<file path="config.mk">
export PLATFORM = asap7
export DESIGN_NAME = cache_controller
export DESIGN_NICKNAME = d
export VERILOG_FILES = /design/src/rtl/cache_controller.sv
export SDC_FILE = /design/constraint.sdc
export NUM_CORES = 1
export LEC_CHECK = 0
export ABC_CLOCK_PERIOD_IN_PS = 760
export BUFFER_PORTS_ARGS = -buffer_cell BUFx2_ASAP7_75t_R
export CAP_MARGIN = 20
export CORE_AREA = 1.2 1.2 16.7 16.9
export CORNER = TC
export CTS_BUF_LIST = BUFx8_ASAP7_75t_R
export DETAILED_ROUTE_END_ITERATION = 10
export DIE_AREA = 0 0 17.9 18.1
export PLACE_DENSITY = 0.85
export SKIP_CTS_REPAIR_TIMING = 1
export SLEW_MARGIN = 0
export SYNTH_ARGS = -nofsm -noshare
export SYNTH_HDL_FRONTEND = slang
export SYNTH_SLANG_ARGS = --single-unit
</file>
<file path="constraint.sdc">
# times in ps, capacitances in fF
create_clock -name clk -period 760 [get_ports clk]
set_clock_uncertainty 15 [all_clocks]
set_input_delay 38 -clock clk [delete_from_list [all_inputs] [get_ports clk]]
set_output_delay 38 -clock clk [all_outputs]
set_load 2 [all_outputs]
</file>
<file path="src/rtl/cache_controller.sv">
// Load/store sequencer for cache_memory: write-through, no-write-allocate, round-robin victim on full sets.
// Optional hit/miss counters are enabled by defining CACHE_CTRL_PERF_EN.
module cache_controller #(
  parameter int unsigned ADDR_SIZE  = 32,
  parameter int unsigned NUM_SETS   = 4,
  parameter int unsigned NUM_WAYS   = 2,
  parameter int unsigned BLOCK_SIZE = 32,
  localparam int unsigned OffsetSize = $clog2(BLOCK_SIZE / 8),
  localparam int unsigned SetSize    = $clog2(NUM_SETS),
  localparam int unsigned WaySize    = $clog2(NUM_WAYS),
  localparam int unsigned TagSize    = ADDR_SIZE - SetSize - OffsetSize
) (
  input  logic                 clk,
  input  logic                 rst,
  input  logic                 req_valid,
  output logic                 req_ready,
  input  logic                 req_write,
  input  logic [ADDR_SIZE-1:0] req_addr,
  input  logic [31:0]          req_wdata,
  output logic                 resp_valid,
  output logic [31:0]          resp_rdata,
  output logic [SetSize-1:0]   cm_set,
  output logic [TagSize-1:0]   cm_tag,
  output logic [WaySize-1:0]   cm_write_way,
  output logic                 cm_write_enable,
  output logic [31:0]          cm_write_data,
  input  logic [31:0]          cm_read_data,
  input  logic                 cm_hit,
  input  logic [WaySize-1:0]   cm_hit_way,
  input  logic [WaySize-1:0]   cm_populate_way,
  input  logic                 cm_populated,
  output logic                 mem_req_valid,
  input  logic                 mem_req_ready,
  output logic                 mem_req_write,
  output logic [ADDR_SIZE-1:0] mem_req_addr,
  output logic [31:0]          mem_req_wdata,
  input  logic                 mem_resp_valid,
  input  logic [31:0]          mem_resp_rdata
`ifdef CACHE_CTRL_PERF_EN
  ,
  output logic [31:0]          hit_count,
  output logic [31:0]          miss_count
`endif
);

  typedef enum logic [2:0] {IDLE, LOOKUP, MEM_READ, WAIT_READ, FILL, MEM_WRITE} state_t;

  state_t                            state, state_d;
  logic                              write_q, write_d;
  logic [ADDR_SIZE-1:0]              addr_q, addr_d;
  logic [31:0]                       wdata_q, wdata_d;
  logic [NUM_SETS-1:0][WaySize-1:0]  victim_q, victim_d;
  logic                              req_ready_d, resp_valid_d, cm_we_d;
  logic [31:0]                       resp_rdata_d, cm_data_d, mem_wdata_d;
  logic [WaySize-1:0]                cm_way_d;
  logic                              mem_valid_d, mem_write_d;
  logic [ADDR_SIZE-1:0]              mem_addr_d;

  // Next state and next values of every registered output.
  always_comb begin
    state_d      = state;
    write_d      = write_q;
    addr_d       = addr_q;
    wdata_d      = wdata_q;
    victim_d     = victim_q;
    resp_valid_d = 1'b0;
    resp_rdata_d = resp_rdata;
    cm_we_d      = 1'b0;
    cm_way_d     = cm_write_way;
    cm_data_d    = cm_write_data;
    unique case (state)
      IDLE: begin
        if (req_valid && req_ready) begin
          write_d = req_write;
          addr_d  = req_addr;
          wdata_d = req_wdata;
          state_d = LOOKUP;
        end
      end
      LOOKUP: begin
        if (write_q) begin
          if (cm_hit) begin
            cm_we_d   = 1'b1;
            cm_way_d  = cm_hit_way;
            cm_data_d = wdata_q;
          end
          state_d = MEM_WRITE;
        end else if (cm_hit) begin
          resp_valid_d = 1'b1;
          resp_rdata_d = cm_read_data;
          state_d      = IDLE;
        end else begin
          state_d = MEM_READ;
        end
      end
      MEM_READ: if (mem_req_ready) state_d = WAIT_READ;
      WAIT_READ: begin
        // Fill strobe is registered, so the way is chosen here and presented during FILL.
        if (mem_resp_valid) begin
          cm_we_d   = 1'b1;
          cm_data_d = mem_resp_rdata;
          if (!cm_populated) begin
            cm_way_d = cm_populate_way;
          end else begin
            cm_way_d         = victim_q[cm_set];
            victim_d[cm_set] = (victim_q[cm_set] == WaySize'(NUM_WAYS - 1)) ? '0
                                                                             : victim_q[cm_set] + 1'b1;
          end
          state_d = FILL;
        end
      end
      FILL: begin
        // cm_write_data still holds the fetched word.
        resp_valid_d = 1'b1;
        resp_rdata_d = cm_write_data;
        state_d      = IDLE;
      end
      MEM_WRITE: begin
        if (mem_req_ready) begin
          resp_valid_d = 1'b1;
          resp_rdata_d = '0;
          state_d      = IDLE;
        end
      end
      default: state_d = IDLE;
    endcase
    req_ready_d = (state_d == IDLE);
    mem_valid_d = (state_d == MEM_READ) || (state_d == MEM_WRITE);
    mem_write_d = (state_d == MEM_WRITE);
    mem_addr_d  = mem_valid_d ? addr_d : '0;
    mem_wdata_d = mem_write_d ? wdata_d : '0;
  end

  always_ff @(posedge clk or negedge rst) begin
    if (!rst) begin
      state           <= IDLE;
      write_q         <= 1'b0;
      addr_q          <= '0;
      wdata_q         <= '0;
      victim_q        <= '0;
      req_ready       <= 1'b0;
      resp_valid      <= 1'b0;
      resp_rdata      <= '0;
      cm_set          <= '0;
      cm_tag          <= '0;
      cm_write_way    <= '0;
      cm_write_enable <= 1'b0;
      cm_write_data   <= '0;
      mem_req_valid   <= 1'b0;
      mem_req_write   <= 1'b0;
      mem_req_addr    <= '0;
      mem_req_wdata   <= '0;
    end else begin
      state           <= state_d;
      write_q         <= write_d;
      addr_q          <= addr_d;
      wdata_q         <= wdata_d;
      victim_q        <= victim_d;
      req_ready       <= req_ready_d;
      resp_valid      <= resp_valid_d;
      resp_rdata      <= resp_rdata_d;
      cm_set          <= addr_d[OffsetSize +: SetSize];
      cm_tag          <= addr_d[ADDR_SIZE-1 -: TagSize];
      cm_write_way    <= cm_way_d;
      cm_write_enable <= cm_we_d;
      cm_write_data   <= cm_data_d;
      mem_req_valid   <= mem_valid_d;
      mem_req_write   <= mem_write_d;
      mem_req_addr    <= mem_addr_d;
      mem_req_wdata   <= mem_wdata_d;
    end
  end

`ifdef CACHE_CTRL_PERF_EN
  // Saturating lookup outcome counters, loads and stores alike.
  always_ff @(posedge clk or negedge rst) begin
    if (!rst) begin
      hit_count  <= '0;
      miss_count <= '0;
    end else if (state == LOOKUP) begin
      if (cm_hit && (hit_count != '1))    hit_count  <= hit_count + 32'd1;
      if (!cm_hit && (miss_count != '1))  miss_count <= miss_count + 32'd1;
    end
  end
`endif

endmodule

</file>
==> results.toml, run 1 <==
[die]
num_rows = 57
io_pins = 302
die_h_um = 18.1
core_area_um2 = 238
die_w_um = 17.9
die_area_um2 = 324
start_util = 0.584

[run_status]
outcome = "finished, final reports clean"

[worst_hold_path]
min_delay_path_depth = 4
holdCritPathClass = "primary input to flop"
whs_endpoint = "wdata_q[29]"
min_from = "req_wdata[29]"

[clock_network]
cts_buffer_depth = 3
path_clk_slew_ps = 16
cts_buffers = 24
cts.sinks = 206
clk_latency_ps = 81
cts-root-buf = "BUFx8"
htreeDepth = 1
cts_tree = "done"

[global_routing]
grt_max_degree = 101
grt_overflow = 0
grt_pass1_wl_um = 4720
track_usage = 0.113
grt_pass1_vias = 8936

[timing]
min_period_ps = 536
setup_viol = 0
max_slew_margin = 0.0455
max_freq_mhz = 1870
tightest_slew_ps = 305
setup_ws_ps = 224
setup-tns-final_ps = 0
finalMaxSlewViolations = 0
rsz0062_at_grt = "false"
timing.hold.ws_ps = 2.87
finalCritPeriodShare = 0.705
hold_violations = 0

[setup_path]
end_kind = "flop"
r2r_setup_slack_ps = 224
start_kind = "flop"
path_delay_family = "buffers and inverters"
worst_path_largest_cell_delay_ps = 160
timing.rr.end = "write_q"
path_class = "flop to flop"
crit_buf_inv = 4
cp_max_fo = 100
arrival_ps = 584
crit_required_ps = 808
cp_slowest_cell = "DFFASRHQNx1"
crit_top_cell = "INVx2"
r2r_start = "state[0]"
path_cells = "INVx2 -> OR5x1 -> BUFx6f -> INVx2 -> AO21x1 -> BUFx2"
reg2reg_depth = 6

[synth]
synth.largest_area_cell = "DFFASRHQNx1"
netlist.area_leader.share = 0.563
synth_area_per_cell_um2 = 0.149
yosysMostFrequentCell = "DFFASRHQNx1"
synthTopCellsByCount = "DFFASRHQNx1, INVx1, NAND2x1, OA21x2, AO21x1"
yosysWarnings = 1
synthArstFlopShare = 1.00
syn_inst = 929
syn_area_um2 = 139
ys_ff_latch = 206
ys_top_cells_by_area = "DFFASRHQNx1, OA21x2, NAND2x1, INVx1, AO21x1"
yosysSeqAreaShare = 0.563
ys_types = 31
synthFlopType = "DFFASRHQNx1"

[route]
vias = 11089
drt_iter0_markers = 227
ant_nets = 0
drc = 0
wirelength_um = 3610
wl_per_cell_um = 2.07
first_pass_iters = 3
viasPerCell = 6.34

[cells_and_area]
fill_cells = 969
final_nets = 1758
fin_util = 0.798
n_antenna_cell = 0
layout-drive-gt1-share = 0.482
final_cells = 1750
multi_input_area_um2 = 45.4
synthToLayoutAreaGrowth_pct = 36.6
fin_area_um2 = 190
seq_area_um2 = 78.1

[placement]
io_buffers = 301
dpl.cell_count = 1473
pre_cts_ws_ps = 265
place_area_um2 = 166
gp_congestion = 0.600
dp_hpwl_um = 2380

[power_and_ir_drop]
finalPower_mw = 1.57
p_leak_nw = 137
peakVddDrop_mv = 4.17
powerDensity_nw_per_um2 = 8270

[run]
cap_violations = 0
## metal layers
layer,share of wire,routed length [um],GRT usage
M5,0.072,262,0.0534
M2,0.31,1110,0.255
M7,0,0,0
M6,0.00083,3,0
M4,0.13,457,0.0377
M3,0.49,1780,0.218
## area by class of cell
cell class,count,share of cell area
Tie cell,206,0.0475
Clock inverter,11,0.00261
Tap cell,114,0.0175
Sequential cell,206,0.412
Clock buffer,31,0.0286
Timing Repair Buffer,545,0.211
Inverter,176,0.0410
Multi-Input combinational cell,461,0.240
## registers in the layout, summed over array words and instances (netlist names), 3 cells and up
signal and count:
addr_q 32, mem_req_wdata 32, wdata_q 32, victim_q 4, resp_rdata 32, state 3, cm_write_data 32, mem_req_addr 32
## power by group
part / internal [mW] / switching, mW / leakage (nW) / total (mW)
clock network: 0.140 / 0.110 / 7.71 / 0.250
registers: 0.494 / 0.0924 / 35.5 / 0.586
logic: 0.359 / 0.373 / 93.9 / 0.732
## placed cells by master, fill, tap and decap left out, types with 4 or more instances in the layout
cell,instances
AND2x2,9
AND2x4,32
AND3x1,35
AO21x1,70
AOI21x1,4
BUFx2,534
BUFx3,8
BUFx8,32
DFFASRHQNx1,206
INVx1,182
INVx2,4
NAND2x1,99
NOR2x1,33
OA211x2,33
OA21x2,97
OR2x2,30
TIEHIx1,206
## worst max path at each step
stage	from	cells after the start	end	slack, ps
floorplan	state[2]	7	resp_rdata[22]	468
global placement	state[0]	6	req_ready	271
detailed placement	state[0]	6	req_ready	265
CTS	state[0]	5	addr_q[5]	261
global route	state[0]	6	write_q	208
finish	state[0]	6	write_q	224
## worst reg2reg max path, stage delays in order, from the launching register on
cell and delay (ps):
DFFASRHQNx1 160, INVx2 40, OR5x1 56, BUFx6f 34
INVx2 154, AO21x1 41, BUFx2 19
## logic make-up after synthesis
group           Yosys count  share of synthesized area
compound gates          208                      0.150
xor+xnor                  4                    0.00462
buf+inv                 261                      0.110
flops                   206                      0.563
other cells               1                   0.000315
simple gates            249                      0.172
(Power assumes the default switching activity.)
==> run 2, diff against run 1 <==
--- a/config.mk
+++ b/config.mk
@@ -5,15 +5,15 @@
 export SDC_FILE = /design/constraint.sdc
 export NUM_CORES = 1
 export LEC_CHECK = 0
-export ABC_CLOCK_PERIOD_IN_PS = 760
+export ABC_CLOCK_PERIOD_IN_PS = 430
 export BUFFER_PORTS_ARGS = -buffer_cell BUFx2_ASAP7_75t_R
 export CAP_MARGIN = 20
-export CORE_AREA = 1.2 1.2 16.7 16.9
+export CORE_AREA = 1.2 1.2 18 18.2
 export CORNER = TC
 export CTS_BUF_LIST = BUFx8_ASAP7_75t_R
 export DETAILED_ROUTE_END_ITERATION = 10
-export DIE_AREA = 0 0 17.9 18.1
-export PLACE_DENSITY = 0.85
+export DIE_AREA = 0 0 19.2 19.4
+export PLACE_DENSITY = 0.77
 export SKIP_CTS_REPAIR_TIMING = 1
 export SLEW_MARGIN = 0
 export SYNTH_ARGS = -nofsm -noshare
==> constraint.sdc (replaced) <==
# times in ps, capacitances in fF
create_clock -name clk -period 430 [get_ports clk]
set_clock_uncertainty 15 [all_clocks]
set_input_delay 21.5 -clock clk [delete_from_list [all_inputs] [get_ports clk]]
set_output_delay 21.5 -clock clk [all_outputs]
set_load 2 [all_outputs]
==> results.toml, run 2 (synthesized netlist as in run 1, its figures left out) <==
[power_and_ir_drop]
intPower_mw = 1.81
seq_power_share = 0.358
powerDensity_nw_per_um2 = 14500
finalPower_mw = 2.86
p_leak_nw = 147
swShare = 0.365
netSwitchingPower_mw = 1.04
peakVddDrop_mv = 6.04
clockPowerShare = 0.162
combinationalPowerShare = 0.479

[setup_path]
arrival_ps = 451
r2r_setup_slack_ps = 30
crit_required_ps = 481
cp_max_fo = 32
path_class = "flop to flop"
r2r_start = "state[2]"
start_kind = "flop"
reg2reg_depth = 5
end_kind = "flop"
timing.rr.end = "write_q"

[route]
wl_per_cell_um = 2.02
first_pass_iters = 4
drc = 0
vias = 11358
drt_iter0_markers = 198
ant_nets = 0
wirelength_um = 3740
viasPerCell = 6.15

[global_routing]
grt_overflow = 0
grt_pass1_wl_um = 4850
track_usage = 0.102
grt_max_degree = 76
grt_pass1_vias = 9059

[cells_and_area]
layout-drive-gt1-share = 0.509
final_nets = 1844
final_cells = 1848
synthToLayoutAreaGrowth_pct = 41.9
final_common_cell = "BUFx2"
final_cell_mix = "BUFx2, DFFASRHQNx1, TIEHIx1, INVx1, NAND2x1"
fin_util = 0.703
fin_area_um2 = 197
n_antenna_cell = 0

[timing]
finalMaxSlewViolations = 0
tightest_slew_ps = 192
setup_viol = 0
finalCritPeriodShare = 0.930
timing.hold.ws_ps = -31.4
max_freq_mhz = 2500
setup_ws_ps = 30.1
min_period_ps = 400
rsz0062_at_grt = "false"
max_slew_margin = 0.398
hold_violations = 48
setup-tns-final_ps = 0

[die]
die_area_um2 = 372
die_w_um = 19.2
num_rows = 62
die_h_um = 19.4
io_pins = 302
core_area_um2 = 280
start_util = 0.495

[run_status]
violations = "hold timing"
outcome = "finished, violations left"

[clock_network]
cts-root-buf = "BUFx8"
cts_buffer_depth = 3
path_clk_slew_ps = 16
cts_buffers = 25
cts.sinks = 206
cts_tree = "done"
clk_latency_ps = 83
htreeDepth = 1

[placement]
place_area_um2 = 168
dpl.cell_count = 1493
gp_congestion = 0.584
pre_cts_ws_ps = 33.9
io_buffers = 301
dp_hpwl_um = 2480

[worst_hold_path]
min_delay_path_depth = 3
whs_endpoint = "resp_rdata[4]"
min_from = "cm_read_data[4]"
holdCritPathClass = "primary input to flop"

[run]
cap_violations = 0
run 2: metal layers:
layer  track usage  routed length [um]  vias to the layer above  part of all wire
M5          0.0568                 299                        4             0.080
M6               0                   0                        0                 0
M4          0.0305                 410                      273              0.11
M3           0.194                1830                      897              0.49
M1               -                   -                     4192                 -
M2           0.225                1190                     5992              0.32
M7               0                   0                        -                 0
run 2: power groups by stage:
stage                     clock network (mW)  registers [mW]  logic, mW
final                                  0.464            1.02       1.37
after detailed placement                   0            1.03       1.23
after global routing                   0.485            1.04       1.43
after floorplan                            0            1.01      0.989
after global placement                     0            1.03       1.21
after CTS                              0.465            1.02       1.23
run 2: worst max path at each step:
stage / to / slack [ps] / start
final: write_q / 30 / state[2]
after global routing: write_q / 16 / state[2]
after CTS: req_ready / 37 / state[2]
after floorplan: resp_rdata[22] / 138 / state[2]
after detailed placement: req_ready / 34 / state[2]
after global placement: req_ready / 41 / state[2]
run 2: worst max-delay path, stage by stage (launching register included):
cell and delay [ps]:
DFFASRHQNx1 79, INVx1 30, OR5x1 102, INVx2 93, AO21x1 36, BUFx2 18
run 2: final cells by class:
type	instances	area, um2
flip-flops and latches	206	78.1
well taps	124	3.62
fillers	1300	83.2
inverters	176	7.77
tie cells	206	9.01
multi-input cells	461	45.4
clock buffers	32	5.60
clock inverters	13	0.729
repair buffers	630	46.8
==> run 3, diff against run 2 <==
--- a/config.mk
+++ b/config.mk
@@ -14,6 +14,7 @@
 export DETAILED_ROUTE_END_ITERATION = 10
 export DIE_AREA = 0 0 19.2 19.4
 export PLACE_DENSITY = 0.77
+export REMOVE_ABC_BUFFERS = 1
 export SKIP_CTS_REPAIR_TIMING = 1
 export SLEW_MARGIN = 0
 export SYNTH_ARGS = -nofsm -noshare
==> results.toml, run 3 (synthesized netlist as in run 1, its figures left out) <==
[die]
io_pins = 302
die_area_um2 = 372
num_rows = 62
core_area_um2 = 280
die_h_um = 19.4
start_util = 0.495
die_w_um = 19.2

[cells_and_area]
layout-drive-gt1-share = 0.509
synthToLayoutAreaGrowth_pct = 42.1
multi_input_area_um2 = 45.4
n_antenna_cell = 0
final_common_cell = "BUFx2"
final_cell_mix = "BUFx2, DFFASRHQNx1, TIEHIx1, INVx1, NAND2x1"
seq_area_um2 = 78.1
final_cells = 1847
fill_cells = 1265
final_nets = 1843

[route]
wirelength_um = 3620
vias = 11399
ant_nets = 0
first_pass_iters = 4
viasPerCell = 6.17
drt_iter0_markers = 243
wl_per_cell_um = 1.96
drc = 0

[setup_path]
end_kind = "flop"
path_cells = "INVx1 -> OR5x1 -> BUFx3 -> NAND2x1 -> OA21x2 -> BUFx2 -> AND2x4"
arrival_ps = 437
crit_required_ps = 478
cp_max_fo = 42
cp_slowest_cell = "DFFASRHQNx1"
crit_buf_inv = 3
worst_path_largest_cell_delay_ps = 79
path_delay_family = "simple AND/OR/NAND/NOR gates"
path_class = "flop to flop"
start_kind = "flop"

[clock_network]
cts_buffer_depth = 3
cts.sinks = 206
path_clk_slew_ps = 16
cts_tree = "done"
cts_buffers = 25
cts-root-buf = "BUFx8"
clk_latency_ps = 84
htreeDepth = 1

[placement]
io_buffers = 301
gp_congestion = 0.563
dpl.cell_count = 1491
dp_hpwl_um = 2330

[power_and_ir_drop]
powerDensity_nw_per_um2 = 14500
p_leak_nw = 147
peakVddDrop_mv = 5.87

[timing]
rsz0062_at_grt = "false"
hold_violations = 46
finalMaxSlewViolations = 0
setup-tns-final_ps = 0
min_period_ps = 389
setup_viol = 0
max_slew_margin = 0.316
finalCritPeriodShare = 0.904
timing.hold.ws_ps = -32.6
max_freq_mhz = 2570
tightest_slew_ps = 219

[global_routing]
grt_overflow = 0
track_usage = 0.101
grt_pass1_wl_um = 4850
grt_pass1_vias = 9219
grt_max_degree = 106

[run_status]
outcome = "finished, violations left"
violations = "hold timing"

[worst_hold_path]
holdCritPathClass = "primary input to flop"

[run]
cap_violations = 0
-- run 3: routing by layer --
metal | routed length [um] | part of all wire | vias up | track usage
M3 | 1870 | 0.52 | 915 | 0.207
M7 | 0 | 0 | - | 0
M1 | - | - | 4190 | -
M5 | 225 | 0.062 | 0 | 0.0440
M6 | 0 | 0 | 0 | 0
M4 | 452 | 0.12 | 247 | 0.0425
M2 | 1070 | 0.30 | 6047 | 0.205
-- run 3: where the power goes --
group	internal, mW	switching (mW)	total [mW]
logic	0.682	0.691	1.37
registers	0.873	0.143	1.02
clock network	0.258	0.207	0.465
-- run 3: worst reg2reg max path, delay by kind of cell (launching register included) --
| kind | cells | stage delay, ps |
|---|---|---|
| and+or+nand+nor | 3 | 143 |
| buffers and inverters | 3 | 106 |
| DFF | 1 | 79 |
| AOI/OAI and AO/OA | 1 | 27 |
-- run 3: area by class of cell --
class	instances	area share
clock buffers	32	0.0284
multi-input cells	461	0.230
flip-flops and latches	206	0.396
tie cells	206	0.0457
clock inverters	13	0.00370
well taps	124	0.0183
inverters	176	0.0394
repair buffers	629	0.238
-- run 3: path summary, 6_finish.rpt --
| path | slack [ps] | from | endpoint | depth (start not counted) |
|---|---|---|---|---|
| worst max-delay path | 41 | state[2] | mem_req_wdata[31] | 7 |
| min in group asynchronous | 18 | rst | addr_q[13] | 6 |
| worst min register to register | 40 | addr_q[28] | mem_req_addr[28] | 1 |
| max in group asynchronous | 282 | rst | addr_q[16] | 7 |
| worst max register to register | 41 | state[2] | mem_req_wdata[31] | 7 |
| worst min-delay path | -33 | cm_read_data[9] | resp_rdata[9] | 3 |
-- run 3: per-stage QoR --
| stage | total power [mW] | instance area (um2) | utilization | hold WS [ps] | setup WS [ps] |
|---|---|---|---|---|---|
| after floorplan | 1.91 | 140 | - | -14.7 | -323 |
| after global placement | 2.24 | 168 | 0.599 | 33.1 | 85.9 |
| after detailed placement | 2.25 | 168 | 0.599 | 32.8 | 78.8 |
| after CTS | 2.71 | 174 | 0.622 | -56.0 | 73.8 |
| after global routing | 2.95 | 197 | 0.704 | -35.5 | 33.6 |
| final | 2.86 | 197 | 0.704 | -32.6 | 41.3 |
